This design was run with modified .lib files in place of the original ASAP7 PDK's. Gate delays, capacitances and power were changed (see the excerpt below), so these are not the results of the original ASAP7. The PDK's .lef, .gds and wire RC files are unchanged.

`config.mk`:
```
export PLATFORM = asap7
export DESIGN_NAME = alu_seq_flat
export DESIGN_NICKNAME = d
export VERILOG_FILES = /design/src/rtl/alu_pkg.sv /design/src/rtl/alu_seq_if.sv /design/src/rtl/alu_mul_seq.sv /design/src/rtl/alu_seq.sv /design/src/flat_wrapper.sv
export SDC_FILE = /design/constraint.sdc
export NUM_CORES = 1
export LEC_CHECK = 0
export BUFFER_PORTS_ARGS = -buffer_cell BUFx2_ASAP7_75t_R
export CAP_MARGIN = 15
export CORE_MARGIN = 1
export CORE_UTILIZATION = 54
export CORNER = WC
export CTS_BUF_LIST = BUFx8_ASAP7_75t_R
export DETAILED_ROUTE_END_ITERATION = 8
export HOLD_SLACK_MARGIN = 8.0
export PLACE_DENSITY_LB_ADDON = 0.15
export SYNTH_ARGS = -nofsm -noshare
export SYNTH_HDL_FRONTEND = slang
export SYNTH_SLANG_ARGS = --single-unit
export WC_NLDM_LIB_FILES = /design/modified/asap7sc7p5t_AO_RVT_SS_nldm_211120.lib /design/modified/asap7sc7p5t_INVBUF_RVT_SS_nldm_220122.lib /design/modified/asap7sc7p5t_OA_RVT_SS_nldm_211120.lib /design/modified/asap7sc7p5t_SIMPLE_RVT_SS_nldm_211120.lib /design/modified/asap7sc7p5t_SEQ_RVT_SS_nldm_220123.lib
```
`constraint.sdc`:
```
# times in ps, capacitances in fF
create_clock -name clk -period 1190 [get_ports clk]
set_input_delay 178.5 -clock clk [delete_from_list [all_inputs] [get_ports clk]]
set_output_delay 178.5 -clock clk [all_outputs]
set_load 10 [all_outputs]
```
`src/rtl/alu_pkg.sv`:
```
// Shared types for the registered, handshaked ALU: op codes, FSM states and the flag set.
package alu_pkg;

    localparam int OP_W = 3;

    typedef enum logic [OP_W-1:0] {
        OP_ADD = 3'd0,
        OP_SUB = 3'd1,
        OP_AND = 3'd2,
        OP_OR  = 3'd3,
        OP_XOR = 3'd4,
        OP_SHL = 3'd5,
        OP_SHR = 3'd6,
        OP_MUL = 3'd7
    } alu_op_t;

    typedef enum logic {
        ST_IDLE = 1'b0,
        ST_MUL  = 1'b1
    } alu_state_t;

    typedef struct packed {
        logic carry;
        logic zero;
        logic negative;
        logic overflow;
    } alu_flags_t;

endpackage

```
`src/rtl/alu_seq_if.sv`:
```
// Operation/result handshake bundle between the controller (master) and the ALU (slave).
interface alu_seq_if
    import alu_pkg::*;
#(
    parameter int WIDTH = 8
) ();

    logic             in_valid;
    logic             in_ready;
    alu_op_t          op;
    logic [WIDTH-1:0] a;
    logic [WIDTH-1:0] b;
    logic             out_valid;
    logic             out_ready;
    logic [WIDTH-1:0] result;
    logic             carry;
    logic             zero;
    logic             negative;
    logic             overflow;
    logic             busy;

    modport master (
        output in_valid, op, a, b, out_ready,
        input  in_ready, out_valid, result, carry, zero, negative, overflow, busy
    );

    modport slave (
        input  in_valid, op, a, b, out_ready,
        output in_ready, out_valid, result, carry, zero, negative, overflow, busy
    );

endinterface

```
`src/rtl/alu_mul_seq.sv`:
```
// Unsigned shift-add multiplier: captures operands on start, consumes one multiplier bit per step.
module alu_mul_seq #(
    parameter int WIDTH = 8
) (
    input  logic               clk,
    input  logic               rst_n,
    input  logic               start,
    input  logic               step,
    input  logic [WIDTH-1:0]   a,
    input  logic [WIDTH-1:0]   b,
    output logic               done,
    output logic [2*WIDTH-1:0] product
);

    localparam int CW = $clog2(WIDTH);
    localparam logic [CW-1:0] LAST = CW'(WIDTH - 1);

    logic [2*WIDTH-1:0] mcand;
    logic [WIDTH-1:0]   mplier;
    logic [2*WIDTH-1:0] acc;
    logic [CW-1:0]      cnt;
    logic [2*WIDTH-1:0] partial;

    // The final partial product is exposed combinationally so the caller can
    // register it on the same edge that ends the iteration.
    assign partial = acc + (mplier[0] ? mcand : '0);
    assign done    = step && (cnt == LAST);
    assign product = partial;

    // NOTE: state registers use non-blocking assignments so every register
    // samples the pre-edge values, regardless of statement order.
    always_ff @(posedge clk or negedge rst_n) begin
        if (!rst_n) begin
            mcand  <= '0;
            mplier <= '0;
            acc    <= '0;
            cnt    <= '0;
        end else if (start) begin
            mcand  <= {{WIDTH{1'b0}}, a};
            mplier <= b;
            acc    <= '0;
            cnt    <= '0;
        end else if (step) begin
            acc    <= partial;
            mcand  <= mcand << 1;
            mplier <= mplier >> 1;
            cnt    <= done ? '0 : cnt + CW'(1);
        end
    end

endmodule

```
`src/rtl/alu_seq.sv`:
```
// Registered ALU: single-cycle add/sub/logic/shift, WIDTH-cycle unsigned multiply, full flag set.
module alu_seq
    import alu_pkg::*;
#(
    parameter int WIDTH  = 8,
    parameter bit MUL_EN = 1'b1
) (
    input logic      clk,
    input logic      rst_n,
    alu_seq_if.slave bus
);

    localparam int MSB = WIDTH - 1;

    alu_state_t         state;
    logic [WIDTH-1:0]   res_q;
    alu_flags_t         flags_q;
    logic               valid_q;

    logic               accept;
    logic               mul_start;
    logic               mul_done;
    logic [2*WIDTH-1:0] mul_product;
    alu_flags_t         mul_flags;

    logic [WIDTH:0]     sum;
    logic [WIDTH:0]     diff;
    logic [WIDTH-1:0]   sc_res;
    alu_flags_t         sc_flags;

    assign bus.in_ready  = (state == ST_IDLE) && (!valid_q || bus.out_ready);
    assign bus.busy      = (state == ST_MUL);
    assign bus.out_valid = valid_q;
    assign bus.result    = res_q;
    assign bus.carry     = flags_q.carry;
    assign bus.zero      = flags_q.zero;
    assign bus.negative  = flags_q.negative;
    assign bus.overflow  = flags_q.overflow;

    assign accept    = bus.in_valid && bus.in_ready;
    assign mul_start = accept && (bus.op == OP_MUL);

    // NOTE: every always_comb output gets a default first so no path can
    // infer a latch.
    always_comb begin
        sum      = {1'b0, bus.a} + {1'b0, bus.b};
        diff     = {1'b0, bus.a} - {1'b0, bus.b};
        sc_res   = '0;
        sc_flags = '0;
        case (bus.op)
            OP_ADD: begin
                sc_res            = sum[MSB:0];
                sc_flags.carry    = sum[WIDTH];
                sc_flags.overflow = (bus.a[MSB] == bus.b[MSB]) && (sum[MSB] != bus.a[MSB]);
            end
            OP_SUB: begin
                sc_res            = diff[MSB:0];
                sc_flags.carry    = diff[WIDTH];
                sc_flags.overflow = (bus.a[MSB] != bus.b[MSB]) && (diff[MSB] != bus.a[MSB]);
            end
            OP_AND: sc_res = bus.a & bus.b;
            OP_OR:  sc_res = bus.a | bus.b;
            OP_XOR: sc_res = bus.a ^ bus.b;
            OP_SHL: begin
                sc_res         = {bus.a[MSB-1:0], 1'b0};
                sc_flags.carry = bus.a[MSB];
            end
            OP_SHR: begin
                sc_res         = {1'b0, bus.a[MSB:1]};
                sc_flags.carry = bus.a[0];
            end
            // Only reached without a multiplier: the result is defined as zero.
            OP_MUL: sc_res = '0;
            default: sc_res = '0;
        endcase
        sc_flags.zero     = (sc_res == '0);
        sc_flags.negative = sc_res[MSB];
    end

    always_comb begin
        mul_flags          = '0;
        mul_flags.carry    = |mul_product[2*WIDTH-1:WIDTH];
        mul_flags.zero     = (mul_product[MSB:0] == '0);
        mul_flags.negative = mul_product[MSB];
    end

    generate
        if (MUL_EN) begin : g_mul
            alu_mul_seq #(
                .WIDTH (WIDTH)
            ) u_mul (
                .clk     (clk),
                .rst_n   (rst_n),
                .start   (mul_start),
                .step    (state == ST_MUL),
                .a       (bus.a),
                .b       (bus.b),
                .done    (mul_done),
                .product (mul_product)
            );
        end else begin : g_no_mul
            assign mul_done    = 1'b0;
            assign mul_product = '0;
        end
    endgenerate

    // The output register loads only on completion; a new load on the same
    // edge as a consume overrides the clear, keeping out_valid high.
    always_ff @(posedge clk or negedge rst_n) begin
        if (!rst_n) begin
            state   <= ST_IDLE;
            res_q   <= '0;
            flags_q <= '0;
            valid_q <= 1'b0;
        end else begin
            if (bus.out_ready) begin
                valid_q <= 1'b0;
            end
            case (state)
                ST_IDLE: begin
                    if (accept) begin
                        if (mul_start && MUL_EN) begin
                            state <= ST_MUL;
                        end else begin
                            res_q   <= sc_res;
                            flags_q <= sc_flags;
                            valid_q <= 1'b1;
                        end
                    end
                end
                ST_MUL: begin
                    if (mul_done) begin
                        state   <= ST_IDLE;
                        res_q   <= mul_product[MSB:0];
                        flags_q <= mul_flags;
                        valid_q <= 1'b1;
                    end
                end
                default: state <= ST_IDLE;
            endcase
        end
    end

endmodule

```
`src/flat_wrapper.sv`:
```
// flat-port wrapper written by rule: the top's interface ports become plain ports
module alu_seq_flat import alu_pkg::*;
#(
    parameter int WIDTH  = 8,
    parameter bit MUL_EN = 1'b1
)
  (clk, rst_n, bus_in_valid, bus_op, bus_a, bus_b, bus_out_ready, bus_in_ready, bus_out_valid, bus_result, bus_carry, bus_zero, bus_negative, bus_overflow, bus_busy);
  alu_seq_if #(.WIDTH(WIDTH)) bus_i ();
  input logic clk;
  input logic rst_n;
  input wire logic [$bits(bus_i.in_valid)-1:0] bus_in_valid;
  input wire logic [$bits(bus_i.op)-1:0] bus_op;
  input wire logic [$bits(bus_i.a)-1:0] bus_a;
  input wire logic [$bits(bus_i.b)-1:0] bus_b;
  input wire logic [$bits(bus_i.out_ready)-1:0] bus_out_ready;
  output wire logic [$bits(bus_i.in_ready)-1:0] bus_in_ready;
  output wire logic [$bits(bus_i.out_valid)-1:0] bus_out_valid;
  output wire logic [$bits(bus_i.result)-1:0] bus_result;
  output wire logic [$bits(bus_i.carry)-1:0] bus_carry;
  output wire logic [$bits(bus_i.zero)-1:0] bus_zero;
  output wire logic [$bits(bus_i.negative)-1:0] bus_negative;
  output wire logic [$bits(bus_i.overflow)-1:0] bus_overflow;
  output wire logic [$bits(bus_i.busy)-1:0] bus_busy;
  assign bus_i.in_valid = bus_in_valid;
  assign bus_i.op = bus_op;
  assign bus_i.a = bus_a;
  assign bus_i.b = bus_b;
  assign bus_i.out_ready = bus_out_ready;
  assign bus_in_ready = bus_i.in_ready;
  assign bus_out_valid = bus_i.out_valid;
  assign bus_result = bus_i.result;
  assign bus_carry = bus_i.carry;
  assign bus_zero = bus_i.zero;
  assign bus_negative = bus_i.negative;
  assign bus_overflow = bus_i.overflow;
  assign bus_busy = bus_i.busy;
  alu_seq #(.WIDTH(WIDTH), .MUL_EN(MUL_EN)) u_core (.clk(clk), .rst_n(rst_n), .bus(bus_i));
endmodule
```
`asap7_excerpts/config.mk`:
```
# From asap7/config.mk (excerpt)
# The design's config.mk overrides what is set with ?=.
export DONT_USE_CELLS          = *x1p*_ASAP7* *xp*_ASAP7*
export DONT_USE_CELLS          += SDF* ICG*
export IO_PLACER_H             ?= M4
export IO_PLACER_V             ?= M5
export MIN_ROUTING_LAYER       ?= M2
export MIN_CLK_ROUTING_LAYER   ?= M4
export MAX_ROUTING_LAYER       ?= M7
```
`asap7_excerpts/tech.lef`:
```
# From asap7/lef/asap7_tech_1x_201209.lef (excerpt)
LAYER M1
  TYPE ROUTING ;
  DIRECTION VERTICAL ;
  PITCH 0.036 ;
  WIDTH 0.018 ;
END M1
LAYER M2
  TYPE ROUTING ;
  DIRECTION HORIZONTAL ;
  WIDTH 0.018 ;
  PITCH 0.045 0.036 ;
END M2
LAYER M3
  TYPE ROUTING ;
  DIRECTION VERTICAL ;
  PITCH 0.036 ;
  WIDTH 0.018 ;
END M3
LAYER M4
  TYPE ROUTING ;
  DIRECTION HORIZONTAL ;
  PITCH 0.048 ;
  WIDTH 0.024 ;
END M4
LAYER M5
  TYPE ROUTING ;
  DIRECTION VERTICAL ;
  PITCH 0.048 ;
  WIDTH 0.024 ;
END M5
LAYER M6
  TYPE ROUTING ;
  DIRECTION HORIZONTAL ;
  PITCH 0.064 ;
  WIDTH 0.032 ;
END M6
LAYER M7
  TYPE ROUTING ;
  DIRECTION VERTICAL ;
  PITCH 0.064 ;
  WIDTH 0.032 ;
  TYPE ROUTING ;
  DIRECTION VERTICAL ;
END M7
# From asap7/lef/asap7sc7p5t_28_R_1x_220121a.lef (excerpt)
SITE asap7sc7p5t
  CLASS CORE ;
  SIZE 0.054 BY 0.270 ;
END asap7sc7p5t
```
`asap7_excerpts/setRC.tcl`:
```
# From asap7/setRC.tcl (excerpt)
# Resistance in kohm and capacitance in fF, per um of wire. Final timing uses extracted values instead.
set_layer_rc -layer M2 -resistance 4.62311E-02 -capacitance 1.84542E-01
set_layer_rc -layer M3 -resistance 3.63251E-02 -capacitance 1.53955E-01
set_layer_rc -layer M4 -resistance 2.03083E-02 -capacitance 1.89434E-01
set_layer_rc -layer M5 -resistance 1.93005E-02 -capacitance 1.71593E-01
set_layer_rc -layer M6 -resistance 1.18619E-02 -capacitance 1.76146E-01
set_layer_rc -layer M7 -resistance 1.25311E-02 -capacitance 1.47030E-01
set_wire_rc -signal -resistance 3.23151E-02 -capacitance 1.73323E-01
set_wire_rc -clock -resistance 5.13971E-02 -capacitance 1.44549E-01
```
`asap7_excerpts/modified/cells.lib`:
```
/* Modified .lib (not the original ASAP7 values) */
/* An excerpt, not the whole library; the values are the modified ones that the flow read. Cells:
   for some kinds of gate, the type with the most instances after synthesis of the first run. Some
   cells of the worst setup path after synthesis of the first run are included. Delay tables are
   given for some arcs of that path, cut to the rows and columns near its slews and loads. Where
   several tables fit an arc's edges, the slowest sets its delay; tables that set no delay on this
   path are left out. The other tables are samples, cut to their first index points. Units and
   nominal conditions, the same in each file, are given once. Everything else is left out. */
/* /design/modified/asap7sc7p5t_AO_RVT_SS_nldm_211120.lib (modified) */
library (asap7sc7p5t_AO_RVT_SS_nldm_211120) {
  delay_model : table_lookup;
  capacitive_load_unit (1,ff);
  leakage_power_unit : "1pW";
  time_unit : "1ps";
  voltage_unit : "1V";
  nom_voltage : 0.63;
  lu_table_template (delay_template_7x7_x1) {
    variable_1 : input_net_transition;
    variable_2 : total_output_net_capacitance;
  }
  power_lut_template (power_template_7x7_x1) {
    variable_1 : input_transition_time;
    variable_2 : total_output_net_capacitance;
  }
  cell (AO21x1_ASAP7_75t_R) {
    area : 0.08748;
    leakage_power () {
      value : 1978.51;
    }
    pin (Y) {
      direction : output;
      function : "(A1 * A2) + (B)";
      max_capacitance : 46.08;
      timing () {
        related_pin : "A2";
        timing_sense : positive_unate;
        timing_type : combinational;
        cell_rise (delay_template_7x7_x1) {
          index_1 ("10, 20, 40, 80, 160");
          index_2 ("0.72, 1.44");
          values ( \
            "38.9228, 46.7508", \
            "43.8367, 51.6483", \
            "52.2009, 60.0847", \
            "63.4721, 71.5052", \
            "79.7184, 88.004" \
          );
        }
      }
      internal_power () {
        related_pin : "B";
        when : "(!A1 * !A2)";
        rise_power (power_template_7x7_x1) {
          index_1 ("5, 10");
          index_2 ("0.72, 1.44, 2.88");
          values ( \
            "0.0949525, 0.0980674, 0.100448", \
            "0.0922021, 0.0954375, 0.0980429" \
          );
        }
      }
    }
    pin (A1) {
      direction : input;
      capacitance : 0.545376;
    }
    pin (A2) {
      direction : input;
      capacitance : 0.559947;
    }
    pin (B) {
      direction : input;
      capacitance : 0.560889;
    }
  }
}
/* /design/modified/asap7sc7p5t_INVBUF_RVT_SS_nldm_220122.lib (modified) */
library (asap7sc7p5t_INVBUF_RVT_SS_nldm_211120) {
  lu_table_template (delay_template_7x7_x1) {
    variable_1 : input_net_transition;
    variable_2 : total_output_net_capacitance;
  }
  cell (BUFx2_ASAP7_75t_R) {
    area : 0.0729;
    leakage_power () {
      value : 1508.72;
    }
    pin (Y) {
      direction : output;
      function : "A";
      max_capacitance : 92.16;
      timing () {
        related_pin : "A";
        timing_sense : positive_unate;
        timing_type : combinational;
        cell_fall (delay_template_7x7_x1) {
          index_1 ("5, 10, 20, 40");
          index_2 ("2.88, 5.76, 11.52");
          values ( \
            "29.7503, 37.0179, 50.3227", \
            "31.2564, 38.5344, 51.8527", \
            "34.5984, 41.8666, 55.2085", \
            "41.0739, 48.3132, 61.5166" \
          );
        }
      }
    }
    pin (A) {
      direction : input;
      capacitance : 0.7091;
    }
  }
  cell (INVx1_ASAP7_75t_R) {
    area : 0.04374;
    leakage_power () {
      value : 551.583;
    }
    pin (Y) {
      direction : output;
      function : "!A";
      max_capacitance : 46.08;
      timing () {
        related_pin : "A";
        timing_sense : negative_unate;
        timing_type : combinational;
        cell_rise (delay_template_7x7_x1) {
          index_1 ("5, 10, 20");
          index_2 ("0.72, 1.44, 2.88");
          values ( \
            "9.93603, 14.6233, 23.8787", \
            "11.7055, 16.4251, 25.6911", \
            "15.21, 20.0288, 29.3156" \
          );
        }
      }
    }
    pin (A) {
      direction : input;
      capacitance : 0.590341;
    }
  }
}
/* /design/modified/asap7sc7p5t_OA_RVT_SS_nldm_211120.lib (modified) */
library (asap7sc7p5t_OA_RVT_SS_nldm_211120) {
  lu_table_template (delay_template_7x7_x1) {
    variable_1 : input_net_transition;
    variable_2 : total_output_net_capacitance;
  }
  cell (OA211x2_ASAP7_75t_R) {
    area : 0.11664;
    leakage_power () {
      value : 3142.61;
    }
    pin (Y) {
      direction : output;
      function : "(A1 * B * C) + (A2 * B * C)";
      max_capacitance : 92.16;
    }
    pin (A1) {
      direction : input;
      capacitance : 0.565647;
    }
    pin (A2) {
      direction : input;
      capacitance : 0.601754;
    }
    pin (B) {
      direction : input;
      capacitance : 0.456178;
    }
    pin (C) {
      direction : input;
      capacitance : 0.468945;
    }
  }
  cell (OA31x2_ASAP7_75t_R) {
    area : 0.2187;
    pin (Y) {
      direction : output;
      function : "(A1 * B1) + (A2 * B1) + (A3 * B1)";
      max_capacitance : 92.16;
      timing () {
        related_pin : "A1";
        timing_sense : positive_unate;
        timing_type : combinational;
        cell_rise (delay_template_7x7_x1) {
          index_1 ("10, 20, 40");
          index_2 ("1.44, 2.88");
          values ( \
            "43.878, 50.677", \
            "47.1681, 53.9779", \
            "54.6322, 61.3806" \
          );
        }
      }
    }
    pin (A1) {
      direction : input;
      capacitance : 1.02644;
    }
    pin (A2) {
      direction : input;
      capacitance : 1.03176;
    }
    pin (A3) {
      direction : input;
      capacitance : 1.25511;
    }
    pin (B1) {
      direction : input;
      capacitance : 0.582697;
    }
  }
}
/* /design/modified/asap7sc7p5t_SIMPLE_RVT_SS_nldm_211120.lib (modified) */
library (asap7sc7p5t_SIMPLE_RVT_SS_nldm_211120) {
  lu_table_template (delay_template_7x7_x1) {
    variable_1 : input_net_transition;
    variable_2 : total_output_net_capacitance;
  }
  power_lut_template (power_template_7x7_x1) {
    variable_1 : input_transition_time;
    variable_2 : total_output_net_capacitance;
  }
  cell (AND3x1_ASAP7_75t_R) {
    area : 0.08748;
    leakage_power () {
      value : 1115.77;
    }
    pin (Y) {
      direction : output;
      function : "(A * B * C)";
      max_capacitance : 46.08;
      timing () {
        related_pin : "A";
        timing_sense : positive_unate;
        timing_type : combinational;
        cell_rise (delay_template_7x7_x1) {
          index_1 ("5, 10");
          index_2 ("0.72, 1.44, 2.88");
          values ( \
            "40.4537, 47.8129, 60.5799", \
            "41.9808, 49.2965, 62.1" \
          );
        }
      }
    }
    pin (A) {
      direction : input;
      capacitance : 0.548668;
    }
    pin (B) {
      direction : input;
      capacitance : 0.511133;
    }
    pin (C) {
      direction : input;
      capacitance : 0.510343;
    }
  }
  cell (FAx1_ASAP7_75t_R) {
    area : 0.20412;
    pin (CON) {
      direction : output;
      function : "(!A * !B) + (!A * !CI) + (!B * !CI)";
      max_capacitance : 46.08;
      timing () {
        related_pin : "B";
        timing_sense : negative_unate;
        timing_type : combinational;
        when : "(!A * CI)";
        cell_rise (delay_template_7x7_x1) {
          index_1 ("20, 40");
          index_2 ("1.44, 2.88");
          values ( \
            "47.5331, 67.6094", \
            "53.8847, 73.6803" \
          );
        }
      }
    }
    pin (SN) {
      direction : output;
      function : "(A * B * !CI) + (A * !B * CI) + (!A * B * CI) + (!A * !B * !CI)";
      max_capacitance : 46.08;
    }
    pin (A) {
      direction : input;
      capacitance : 1.63098;
    }
    pin (B) {
      direction : input;
      capacitance : 1.78458;
    }
    pin (CI) {
      direction : input;
      capacitance : 1.35422;
    }
  }
  cell (MAJx2_ASAP7_75t_R) {
    area : 0.13122;
    leakage_power () {
      value : 2798.28;
    }
    pin (Y) {
      direction : output;
      function : "(A * B) + (A * C) + (B * C)";
      max_capacitance : 92.16;
    }
    pin (A) {
      direction : input;
      capacitance : 0.539204;
    }
    pin (B) {
      direction : input;
      capacitance : 1.01484;
    }
    pin (C) {
      direction : input;
      capacitance : 0.856142;
    }
  }
  cell (NAND2x1_ASAP7_75t_R) {
    area : 0.08748;
    leakage_power () {
      value : 713.93;
    }
    pin (Y) {
      direction : output;
      function : "(!A) + (!B)";
      max_capacitance : 46.08;
      timing () {
        related_pin : "A";
        timing_sense : negative_unate;
        timing_type : combinational;
        cell_rise (delay_template_7x7_x1) {
          index_1 ("5, 10");
          index_2 ("0.72, 1.44");
          values ( \
            "24.003, 31.614", \
            "26.6395, 34.3159" \
          );
        }
      }
    }
    pin (A) {
      direction : input;
      capacitance : 1.02664;
    }
    pin (B) {
      direction : input;
      capacitance : 1.02613;
    }
  }
  cell (NOR2x1_ASAP7_75t_R) {
    area : 0.08748;
    leakage_power () {
      value : 1582.46;
    }
    pin (Y) {
      direction : output;
      function : "(!A * !B)";
      max_capacitance : 46.08;
      timing () {
        related_pin : "A";
        timing_sense : negative_unate;
        timing_type : combinational;
        cell_rise (delay_template_7x7_x1) {
          index_1 ("5, 10");
          index_2 ("0.72, 1.44");
          values ( \
            "21.1959, 28.2641", \
            "23.6767, 30.7973" \
          );
        }
      }
    }
    pin (A) {
      direction : input;
      capacitance : 1.00602;
    }
    pin (B) {
      direction : input;
      capacitance : 1.02255;
    }
  }
  cell (OR2x2_ASAP7_75t_R) {
    area : 0.08748;
    leakage_power () {
      value : 2081.09;
    }
    pin (Y) {
      direction : output;
      function : "(A) + (B)";
      max_capacitance : 92.16;
      timing () {
        related_pin : "A";
        timing_sense : positive_unate;
        timing_type : combinational;
        cell_fall (delay_template_7x7_x1) {
          index_1 ("20, 40, 80");
          index_2 ("1.44, 2.88");
          values ( \
            "42.5647, 48.2211", \
            "47.8261, 53.4465", \
            "56.2723, 62.2009" \
          );
        }
      }
    }
    pin (A) {
      direction : input;
      capacitance : 0.477764;
    }
    pin (B) {
      direction : input;
      capacitance : 0.491689;
    }
  }
  cell (TIEHIx1_ASAP7_75t_R) {
    area : 0.04374;
    leakage_power () {
      value : 1.33165;
    }
    pin (H) {
      direction : output;
      function : "1";
    }
  }
  cell (XNOR2x2_ASAP7_75t_R) {
    area : 0.16038;
    leakage_power () {
      value : 4624.74;
    }
    pin (Y) {
      direction : output;
      function : "(A * B) + (!A * !B)";
      max_capacitance : 92.16;
      timing () {
        related_pin : "A";
        timing_sense : positive_unate;
        timing_type : combinational;
        when : "B";
        cell_rise (delay_template_7x7_x1) {
          index_1 ("5, 10");
          index_2 ("1.44, 2.88");
          values ( \
            "41.8937, 49.6252", \
            "43.6323, 51.3665" \
          );
        }
      }
      internal_power () {
        related_pin : "B";
        when : "!A";
        rise_power (power_template_7x7_x1) {
          index_1 ("5, 10");
          index_2 ("1.44, 2.88, 5.76");
          values ( \
            "0.444064, 0.4504, 0.456533", \
            "0.440001, 0.446203, 0.452359" \
          );
        }
      }
    }
    pin (A) {
      direction : input;
      capacitance : 0.893169;
    }
    pin (B) {
      direction : input;
      capacitance : 0.850203;
    }
  }
}
/* /design/modified/asap7sc7p5t_SEQ_RVT_SS_nldm_220123.lib (modified) */
library (asap7sc7p5t_SEQ_RVT_SS_nldm_220123) {
  lu_table_template (delay_template_7x7) {
    variable_1 : input_net_transition;
    variable_2 : total_output_net_capacitance;
  }
  power_lut_template (passive_power_template_7x1) {
    variable_1 : input_transition_time;
  }
  cell (DFFASRHQNx1_ASAP7_75t_R) {
    area : 0.37908;
    leakage_power () {
      value : 6086.67;
    }
    pin (QN) {
      direction : output;
      function : "IQN";
      max_capacitance : 46.08;
      timing () {
        related_pin : "CLK";
        timing_sense : non_unate;
        timing_type : rising_edge;
        cell_fall (delay_template_7x7) {
          index_1 ("5, 10, 20");
          index_2 ("2.88, 5.76");
          values ( \
            "140.257, 167.999", \
            "142.763, 170.486", \
            "147.735, 175.47" \
          );
        }
      }
    }
    pin (CLK) {
      direction : input;
      capacitance : 0.546817;
      internal_power () {
        when : "(!D * !RESETN * !SETN * !QN)";
        rise_power (passive_power_template_7x1) {
          index_1 ("5, 10");
          values ( \
            "0.210145, 0.208589" \
          );
        }
      }
    }
    pin (D) {
      direction : input;
      capacitance : 0.665042;
    }
    pin (RESETN) {
      direction : input;
      capacitance : 0.887072;
    }
    pin (SETN) {
      direction : input;
      capacitance : 1.29328;
    }
    ff (IQN,IQNN) {
      clear : "!SETN";
      clocked_on : "CLK";
      next_state : "!D";
      preset : "!RESETN";
    }
  }
}
```
(results with the modified .lib)
# The excerpt's cells in the synthesized netlist of the first run
[synth_cells_by_type]
columns = ["cell", "n", "area_um2"]
rows = [
  ["INVx1", 63, 2.756],
  ["AO21x1", 61, 5.336],
  ["DFFASRHQNx1", 56, 21.228],
  ["AND3x1", 51, 4.461],
  ["BUFx2", 37, 2.697],
  ["XNOR2x2", 35, 5.613],
  ["NAND2x1", 34, 2.974],
  ["NOR2x1", 34, 2.974],
  ["OR2x2", 28, 2.449],
  ["OA211x2", 22, 2.566],
  ["MAJx2", 21, 2.756],
  ["FAx1", 4, 0.816],
  ["OA31x2", 1, 0.219],
  ["TIEHIx1", 1, 0.044],
  ["types not in the excerpt (33)", 200, 25.136],
  ["all cells", 648, 82.027],
]

# Cell delays on the worst setup path before layout of the first run
# OpenSTA, ideal clock, no wires.
[synth_path_start]
path_kind = "flip-flop to flip-flop"
launch_clk_at_ps = 0.0
[synth_path_arcs]
columns = ["cell", "pins", "edge_in_out", "input_slew_ps", "load_cap_fF", "arc_delay_ps", "out_arrival_ps"]
rows = [
  ["DFFASRHQNx1", "CLK -> QN", "rise -> fall", 0.0, 3.04, 139.3, 139.3],
  ["BUFx12f", "A -> Y", "fall -> fall", 83.2, 9.08, 44.7, 184.0],
  ["BUFx2", "A -> Y", "fall -> fall", 17.4, 5.38, 40.0, 224.1],
  ["BUFx2", "A -> Y", "fall -> fall", 31.0, 7.70, 49.9, 273.9],
  ["BUFx8", "A -> Y", "fall -> fall", 41.3, 8.02, 48.6, 322.6],
  ["BUFx8", "A -> Y", "fall -> fall", 21.6, 8.06, 41.9, 364.4],
  ["OR2x2", "A -> Y", "fall -> fall", 21.5, 1.78, 44.3, 408.8],
  ["FAx1", "B -> CON", "fall -> rise", 23.0, 2.61, 64.8, 473.5],
  ["AO21x1", "A2 -> Y", "rise -> rise", 117.9, 1.00, 74.4, 547.9],
  ["AO221x2", "A1 -> Y", "rise -> rise", 36.1, 1.81, 84.9, 632.8],
  ["AO221x2", "B2 -> Y", "rise -> rise", 40.4, 1.90, 77.2, 710.0],
  ["AO221x2", "A1 -> Y", "rise -> rise", 40.7, 2.39, 91.4, 801.4],
  ["AO21x2", "A2 -> Y", "rise -> rise", 45.9, 1.91, 65.6, 867.0],
  ["AO21x1", "A1 -> Y", "rise -> rise", 33.9, 1.02, 50.1, 917.1],
  ["AO21x1", "A2 -> Y", "rise -> rise", 33.1, 1.01, 52.5, 969.6],
  ["OA31x2", "A1 -> Y", "rise -> rise", 32.6, 0.67, 48.2, 1017.8],
]
[synth_path_end]
t_arrival_ps = 1017.8
required_time_ps = 1142.3
slack_ps = 124.5

(results with the modified .lib)
==> summary.md, run 1 <==
| Metric | Value |
|---|---|
| Status | `finished clean` |
| Post-synthesis adder-cell area fraction | `0.0435` |
| Number of global-route vias before repair | `between 5000 and 6000` |
| Clock Sinks | `56` |
| Core Rows | `45` |
| Synth Warn # | `1` |
| CTS tree | `done` |
| Routed Antenna Nets | `0` |
| Crit path time final | `934 ps` |
| Setup ws final | `256 ps` |
| CTS root buf | `BUFx8` |
| Cts bufs inserted | `5` |
| Netlist Area Pre-Place | `between 80 and 90 um^2` |
| Post-synthesis register bit count | `56` |
| Die area | `around 200 um^2` |
| Total power | `359 uW` |
| Leading cell type by number of instances after synthesis | `INVx1` |
| Layout area overhead | `7.52%` |
| Drt initial violations | `204` |
| Util after Layout | `0.592` |
| Maximum VDD drop | `0.00132 V` |
| Critical Path Sink Type | `flip-flop` |
| Yosys top cell by area | `DFFASRHQNx1` |
| Asr flop ratio synth | `1.00` |
| CTS Buffer Depth | `2` |
| Total wire length | `~1900 um` |
| Number of port buffers | `37` |
| Crit share post-route | `0.784` |
| Total power divided by cell area | `4070 nW/um^2` |
| H-tree levels | `2` |
| Crit path arrival time | `968 ps` |
| Synth top area cells | `DFFASRHQNx1 (26%), XNOR2x2 (6.8%), AO21x1 (6.5%), AND3x1 (5.4%), NAND2x1 (3.6%)` |
| Commonest cells post-synth | `INVx1 (63), AO21x1 (61), DFFASRHQNx1 (56)` |
| Wire length per cell | `2.30 um` |
| Main synth FF type | `DFFASRHQNx1` |
| Largest family of logic cells by synthesized area | `compound AO/OA/AOI/OAI gates` |
| Layout cell share with drive strength beyond 1 | `0.337` |
| Worst-path clk slew | `29 ps` |
| Vias per cell | `about 8` |
| ANT cells | `0` |
| Largest net degree at the start of global routing | `38` |
| Post-CTS Setup Inserts | `0` |
| Sequential area share after synthesis | `0.259` |
| Pleak | `1.01 uW` |
| Unrepaired setup endpoints after global routing | `no` |
| Final hold vios | `0` |
| Post-route cell area | `between 80 and 90 um^2` |
| Critical Path Fanout Max | `4` |
| Critical path data required time | `1225 ps` |
| # DRC | `0` |
| GRT Residual Overflow | `0` |
| Final #Nets | `741` |
| HPWL Detailed | `1390 um` |
| Core Area | `approximately 150 um^2` |
| Type of origin of the critical path | `flip-flop` |
| Routability Congestion | `0.578` |
| Avg Cell Area, Syn | `~0.13 um^2` |
| Routed length on M3 | `a little under 1000 um` |
| WL M4 | `approximately 170 um` |
| CTS resizes | `0` |
| Peak Freq | `1070 MHz` |
| Die Y | `14.3 um` |
| Post-DP Area | `86.9 um^2` |
| Slew Viols, Final | `0` |
| Post-synthesis instance total | `648` |
| Pre-Repair DR Iteration Count | `4` |
| Via count | `~6400` |
| XOR/XNOR Fraction of Synth Area | `0.0921` |
| Simple-gate share of the synthesized area | `0.236` |
| HP Class | `input port to async pin` |
| Max Cap Violations | `0` |
| Synth top area share | `0.259` |
| Crit path kind | `flip-flop to flip-flop` |
| Initial Util | `0.551` |
| Clk Latency, worst-skew pair | `71 ps` |
| GRT Total Usage | `0.109` |
| CTS Hold Buffers Added | `0` |
| Slew headroom | `0.198` |
| Slew @ Worst Pin | `around 260 ps` |
| Setup WS pre-CTS | `269 ps` |
| Post-synth cell types | `47` |
| Die Wd | `14.3 um` |
| Final setup skew | `5.09 ps` |
| First-pass GRT wire length | `2930 um` |
| Compound-Gate Fraction of Synth Area | `0.292` |
| # IOs | `38` |
| M2 WL | `roughly 660 um` |
| Final setup viols | `0` |
| Setup TNS | `0 ps` |
cells by family (layout without fill, tap and decap cells):
logic type / count (synthesis) / count (layout)
and+or+nand+nor: 216 / 216
adders and majority gates: 25 / 25
DFF: 56 / 56
other: 1 / 56
xor gates and xnor gates: 47 / 47
buffers and inverters: 106 / 118
AOI/OAI and AO/OA: 197 / 197
placed cells by master (no fill, tap or decap), drive strengths merged, types with 3 or more instances in the layout:
cell type,Yosys,routed
INV,64,65
AO21,62,62
DFFASRHQN,56,56
TIEHI,1,56
BUF,42,53
AND3,51,51
XNOR2,36,36
NOR2,35,35
NAND2,34,34
AND2,28,28
OR2,28,28
OR3,25,25
AO221,25,25
OA211,22,22
MAJ,21,21
OA21,18,18
OAI21,16,16
AO32,13,13
XOR2,11,11
AOI21,8,8
AOI211,7,7
AOI221,6,6
OR4,5,5
AND4,5,5
AO31,4,4
AOI22,4,4
FA,4,4
AO22,3,3
AO211,3,3
OA22,3,3
flip-flops by register name, indices dropped and copies added (netlist names):
signal	count
u_core.g_mul.u_mul.acc	16
u_core.g_mul.u_mul.mcand	16
u_core.bus.overflow	1
u_core.g_mul.u_mul.cnt	3
u_core.bus.result	8
u_core.bus.zero	1
u_core.bus.out_valid	1
u_core.bus.carry	1
u_core.bus.busy	1
u_core.g_mul.u_mul.mplier	8
critical path, cell delays in order (launching register included):
cell and delay, ps:
DFFASRHQNx1 162, OR3x1 86, FAx1 76, AO21x1 77, AO221x2 88, AO32x1 87
AO221x2 93, AO21x2 70, AO21x1 54, AO21x1 55, OA31x2 49
final cells by class:
type | count | area [um^2]
Clock buffer | 7 | 1.22
Clock inverter | 1 | 0.0875
Fill cell | 820 | 60.7
Inverter | 64 | 2.83
Multi-Input combinational cell | 485 | 54.4
Sequential cell | 56 | 21.2
Tap cell | 90 | 2.62
Tie cell | 56 | 2.45
Timing Repair Buffer | 46 | 3.38
power breakdown:
group / total, uW / switching [uW] / internal [uW]
combinational: 223 / 116 / 106
clock: 40.2 / 17.2 / 22.9
sequential: 96.1 / 27.9 / 67.9
path summary, 6_finish.rpt:
check                                                from  slack [ps]                   endpoint  cells after the start
worst max-delay path            u_core.g_mul.u_mul.acc[0]         256           u_core.bus.carry                     10
worst min-delay path                                rst_n         108  u_core.g_mul.u_mul.acc[7]                      1
worst max register to register  u_core.g_mul.u_mul.acc[0]         256           u_core.bus.carry                     10
worst min register to register       u_core.bus.result[0]         115       u_core.bus.result[0]                      1
max in group asynchronous                           rst_n         877  u_core.g_mul.u_mul.acc[3]                      2
min in group clk                            bus_out_ready         112       u_core.bus.out_valid                      2
stage by stage:
| step | cells | hold slack (ps) |
|---|---|---|
| floorplan | 703 | 109 |
| global placement | 797 | 114 |
| detailed placement | 797 | 116 |
| CTS | 805 | 108 |
| global route | 805 | 106 |
| finish | 805 | 108 |
routing by layer:
metal  GRT usage  vias to the layer above  part of all wire
M3         0.238                      379              0.54
M4        0.0195                       40             0.092
M7             0                        -                 0
M5        0.0195                        0             0.016
M1             -                     2368                 -
M6             0                        0                 0
M2         0.247                     3576              0.35
No activity file was read; power rests on OpenSTA's default activity.
==> run 2, diff against run 1 <==
--- a/config.mk
+++ b/config.mk
@@ -5,6 +5,7 @@
 export SDC_FILE = /design/constraint.sdc
 export NUM_CORES = 1
 export LEC_CHECK = 0
+export ABC_AREA = 1
 export BUFFER_PORTS_ARGS = -buffer_cell BUFx2_ASAP7_75t_R
 export CAP_MARGIN = 15
 export CORE_MARGIN = 1
==> constraint.sdc (replaced) <==
# times in ps, capacitances in fF
create_clock -name clk -period 980 [get_ports clk]
set_input_delay 147 -clock clk [delete_from_list [all_inputs] [get_ports clk]]
set_output_delay 147 -clock clk [all_outputs]
set_load 10 [all_outputs]
(results with the modified .lib)
==> run 2 against run 1 <==
- synthesized cell count is 0.77% lower
- via count is 13% lower
- non-clock buffer count is 3 lower
- hold slack worse by 39 ps
- die area decreased by 7.2%
- combinational power increased by 9.0%
- area after synthesis decreased by 8.4%
- critical path type unchanged
- largest cell class unchanged
==> summary.md, run 2 <==
| Metric | Value |
|---|---|
| Status | `finished clean` |
| Via count | `between 5000 and 6000` |
| Number of global-route vias before repair | `5291` |
| Synth Warn # | `1` |
| Slew Viols, Final | `0` |
| Total power divided by cell area | `4700 nW/um^2` |
| Routed length on M3 | `797 um` |
| CTS Hold Buffers Added | `0` |
| Most common cell after layout, fill and taps aside | `INVx1` |
| Post-route cell area | `82.9 um^2` |
| Critical Path Sink Type | `flip-flop` |
| Maximum VDD drop | `0.00194 V` |
| Synth top area share | `0.282` |
| Commonest cells post-synth | `INVx1 (140), OAI21x1 (69), DFFASRHQNx1 (56)` |
| Leading cell type by number of instances after synthesis | `INVx1` |
| Core Area | `137 um^2` |
| Largest net degree at the start of global routing | `30` |
| Wire length per cell | `1.89 um` |
| Routed Antenna Nets | `0` |
| XOR/XNOR Fraction of Synth Area | `0.0768` |
| Setup TNS | `0 ps` |
| Crit path arrival time | `~890 ps` |
| M2 WL | `599 um` |
| GRT Residual Overflow | `0` |
| Post-CTS Setup Inserts | `0` |
| Vias per cell | `6.81` |
| ANT cells | `0` |
| Post-synthesis register bit count | `56` |
| HP Class | `input port to async pin` |
| Die area | `about 190 um^2` |
| # DRC | `0` |
| Slew headroom | `0.334` |
| Final setup skew | `between 5 and 6 ps` |
| Largest registers | `u_core.g_mul.u_mul.acc (16), u_core.g_mul.u_mul.mcand (16)` |
| Number of port buffers | `37` |
| Compound-Gate Fraction of Synth Area | `0.285` |
| Crit path kind | `flip-flop to flip-flop` |
| Util after Layout | `0.607` |
| Die Wd | `13.8 um` |
| Core Rows | `43` |
| Largest family of logic cells by synthesized area | `compound AO/OA/AOI/OAI gates` |
| Final setup viols | `0` |
| First-pass GRT wire length | `between 2000 and 3000 um` |
| CTS root buf | `BUFx8` |
| Type of origin of the critical path | `flip-flop` |
| Asr flop ratio synth | `1.00` |
| CTS tree | `done` |
| Pleak | `0.985 uW` |
| # IOs | `38` |
| Max Cap Violations | `0` |
| Post-synthesis instance total | `roughly 640` |
| Worst-path clk slew | `just over 30 ps` |
| CTS resizes | `0` |
| Critical Path Fanout Max | `12` |
| Slew @ Worst Pin | `about 210 ps` |
| Clock Sinks | `56` |
| Netlist Area Pre-Place | `75.2 um^2` |
| Final #Nets | `757` |
| Final hold vios | `0` |
| Total wire length | `1550 um` |
| Commonest cells after routing, fill and taps aside | `INVx1 (140), OAI21x1 (69), DFFASRHQNx1 (56), TIEHIx1 (56), NAND2x1 (47)` |
| Layout area overhead | `10.3%` |
| H-tree levels | `2` |
| Cts bufs inserted | `5` |
| HPWL Detailed | `1260 um` |
| Post-DP Area | `81.8 um^2` |
| Main synth FF type | `DFFASRHQNx1` |
| Synth top area cells | `DFFASRHQNx1 (28%), OAI21x1 (11%), INVx1 (8.1%), XOR2x2 (6.8%), NAND2x1 (5.5%)` |
| Post-synth cell types | `36` |
| Pre-Repair DR Iteration Count | `4` |
| Post-synthesis adder-cell area fraction | `0.0248` |
| WL M4 | `122 um` |
| Crit path time final | `around 860 ps` |
| Critical path data required time | `1010 ps` |
| Crit share post-route | `0.882` |
| CTS Buffer Depth | `2` |
| Die Y | `~14 um` |
| Unrepaired setup endpoints after global routing | `no` |
| Avg Cell Area, Syn | `0.117 um^2` |
| Initial Util | `0.550` |
| Routability Congestion | `around 0.55` |
| Peak Freq | `1160 MHz` |
| Sequential area share after synthesis | `0.282` |
| Simple-gate share of the synthesized area | `0.224` |
| Layout cell share with drive strength beyond 1 | `0.234` |
| GRT Total Usage | `0.103` |
| Clk Latency, worst-skew pair | `70 ps` |
| Yosys top cell by area | `DFFASRHQNx1` |
| Drt initial violations | `102` |
run 2: cell types whose count changed after synthesis, moves of 16 or more:
cell | previous run | this run
AND3x1 | 51 | 25
OAI21x1 | 16 | 69
AO22x1 | 3 | 19
XNOR2x2 | 35 | 4
XOR2x2 | 11 | 32
INVx1 | 63 | 140
BUFx2 | 37 | 14
OA211x2 | 22 | 2
AO221x1 | 20 | 2
AO21x1 | 61 | 42
run 2: final timing paths:
path | from | endpoint | slack (ps) | cells past startpoint
worst max-delay path | u_core.g_mul.u_mul.mplier[0] | u_core.bus.carry | 115 | 12
min in group clk | u_core.bus.result[1] | u_core.bus.result[1] | 115 | 1
worst min register to register | u_core.bus.result[1] | u_core.bus.result[1] | 115 | 1
worst max register to register | u_core.g_mul.u_mul.mplier[0] | u_core.bus.carry | 115 | 12
worst min-delay path | rst_n | u_core.g_mul.u_mul.mcand[15] | 69 | 1
max in group asynchronous | rst_n | u_core.bus.result[6] | 727 | 2
run 2: per-stage QoR:
step / power [uW] / setup slack, ps / hold slack, ps / std cells
6_report: 389 / 115 / 69.1 / 817
5_1_grt: 404 / 80.5 / 70.4 / 817
4_1_cts: 390 / 119 / 72.2 / 817
3_5_place_dp: 345 / 119 / 114 / 809
3_3_place_gp: 343 / 136 / 114 / 809
2_1_floorplan: 317 / 123 / 109 / 698
run 2: routing by layer:
layer  GRT usage  share of wire
M7             0              0
M6             0              0
M5        0.0192          0.017
M4        0.0209          0.079
M3         0.221           0.52
M2         0.239           0.39
run 2: report_power, final:
part           internal [uW]  total, uW  switching (uW)
Clock                   24.3       45.0            20.7
Combinational           96.6        243             146
Sequential              80.8        101            20.0
run 2: final cells by class:
class	instances	area, um^2
flip-flops and latches	56	21.2
clock buffers	6	1.05
tie cells	56	2.45
well taps	86	2.51
clock inverters	2	0.146
multi-input cells	423	45.9
inverters	145	6.49
repair buffers	43	3.15
fillers	807	53.7
run 2: cell families after synthesis:
family	after synthesis
xor+xnor	36
buf+inv	163
simple gates	188
other cells	1
fa+ha+maj	12
flops	56
compound gates	187
run 2: critical path: stages, from the launching register on:
cell and delay, ps:
DFFASRHQNx1 172, INVx1 108, NAND2x1 64, XOR2x2 91, AND2x2 48, AND2x2 51, NOR2x2 44, OAI21x1 29
XOR2x2 66, NAND2x1 38, NOR2x1 39, AND2x2 50, OAI21x1 20
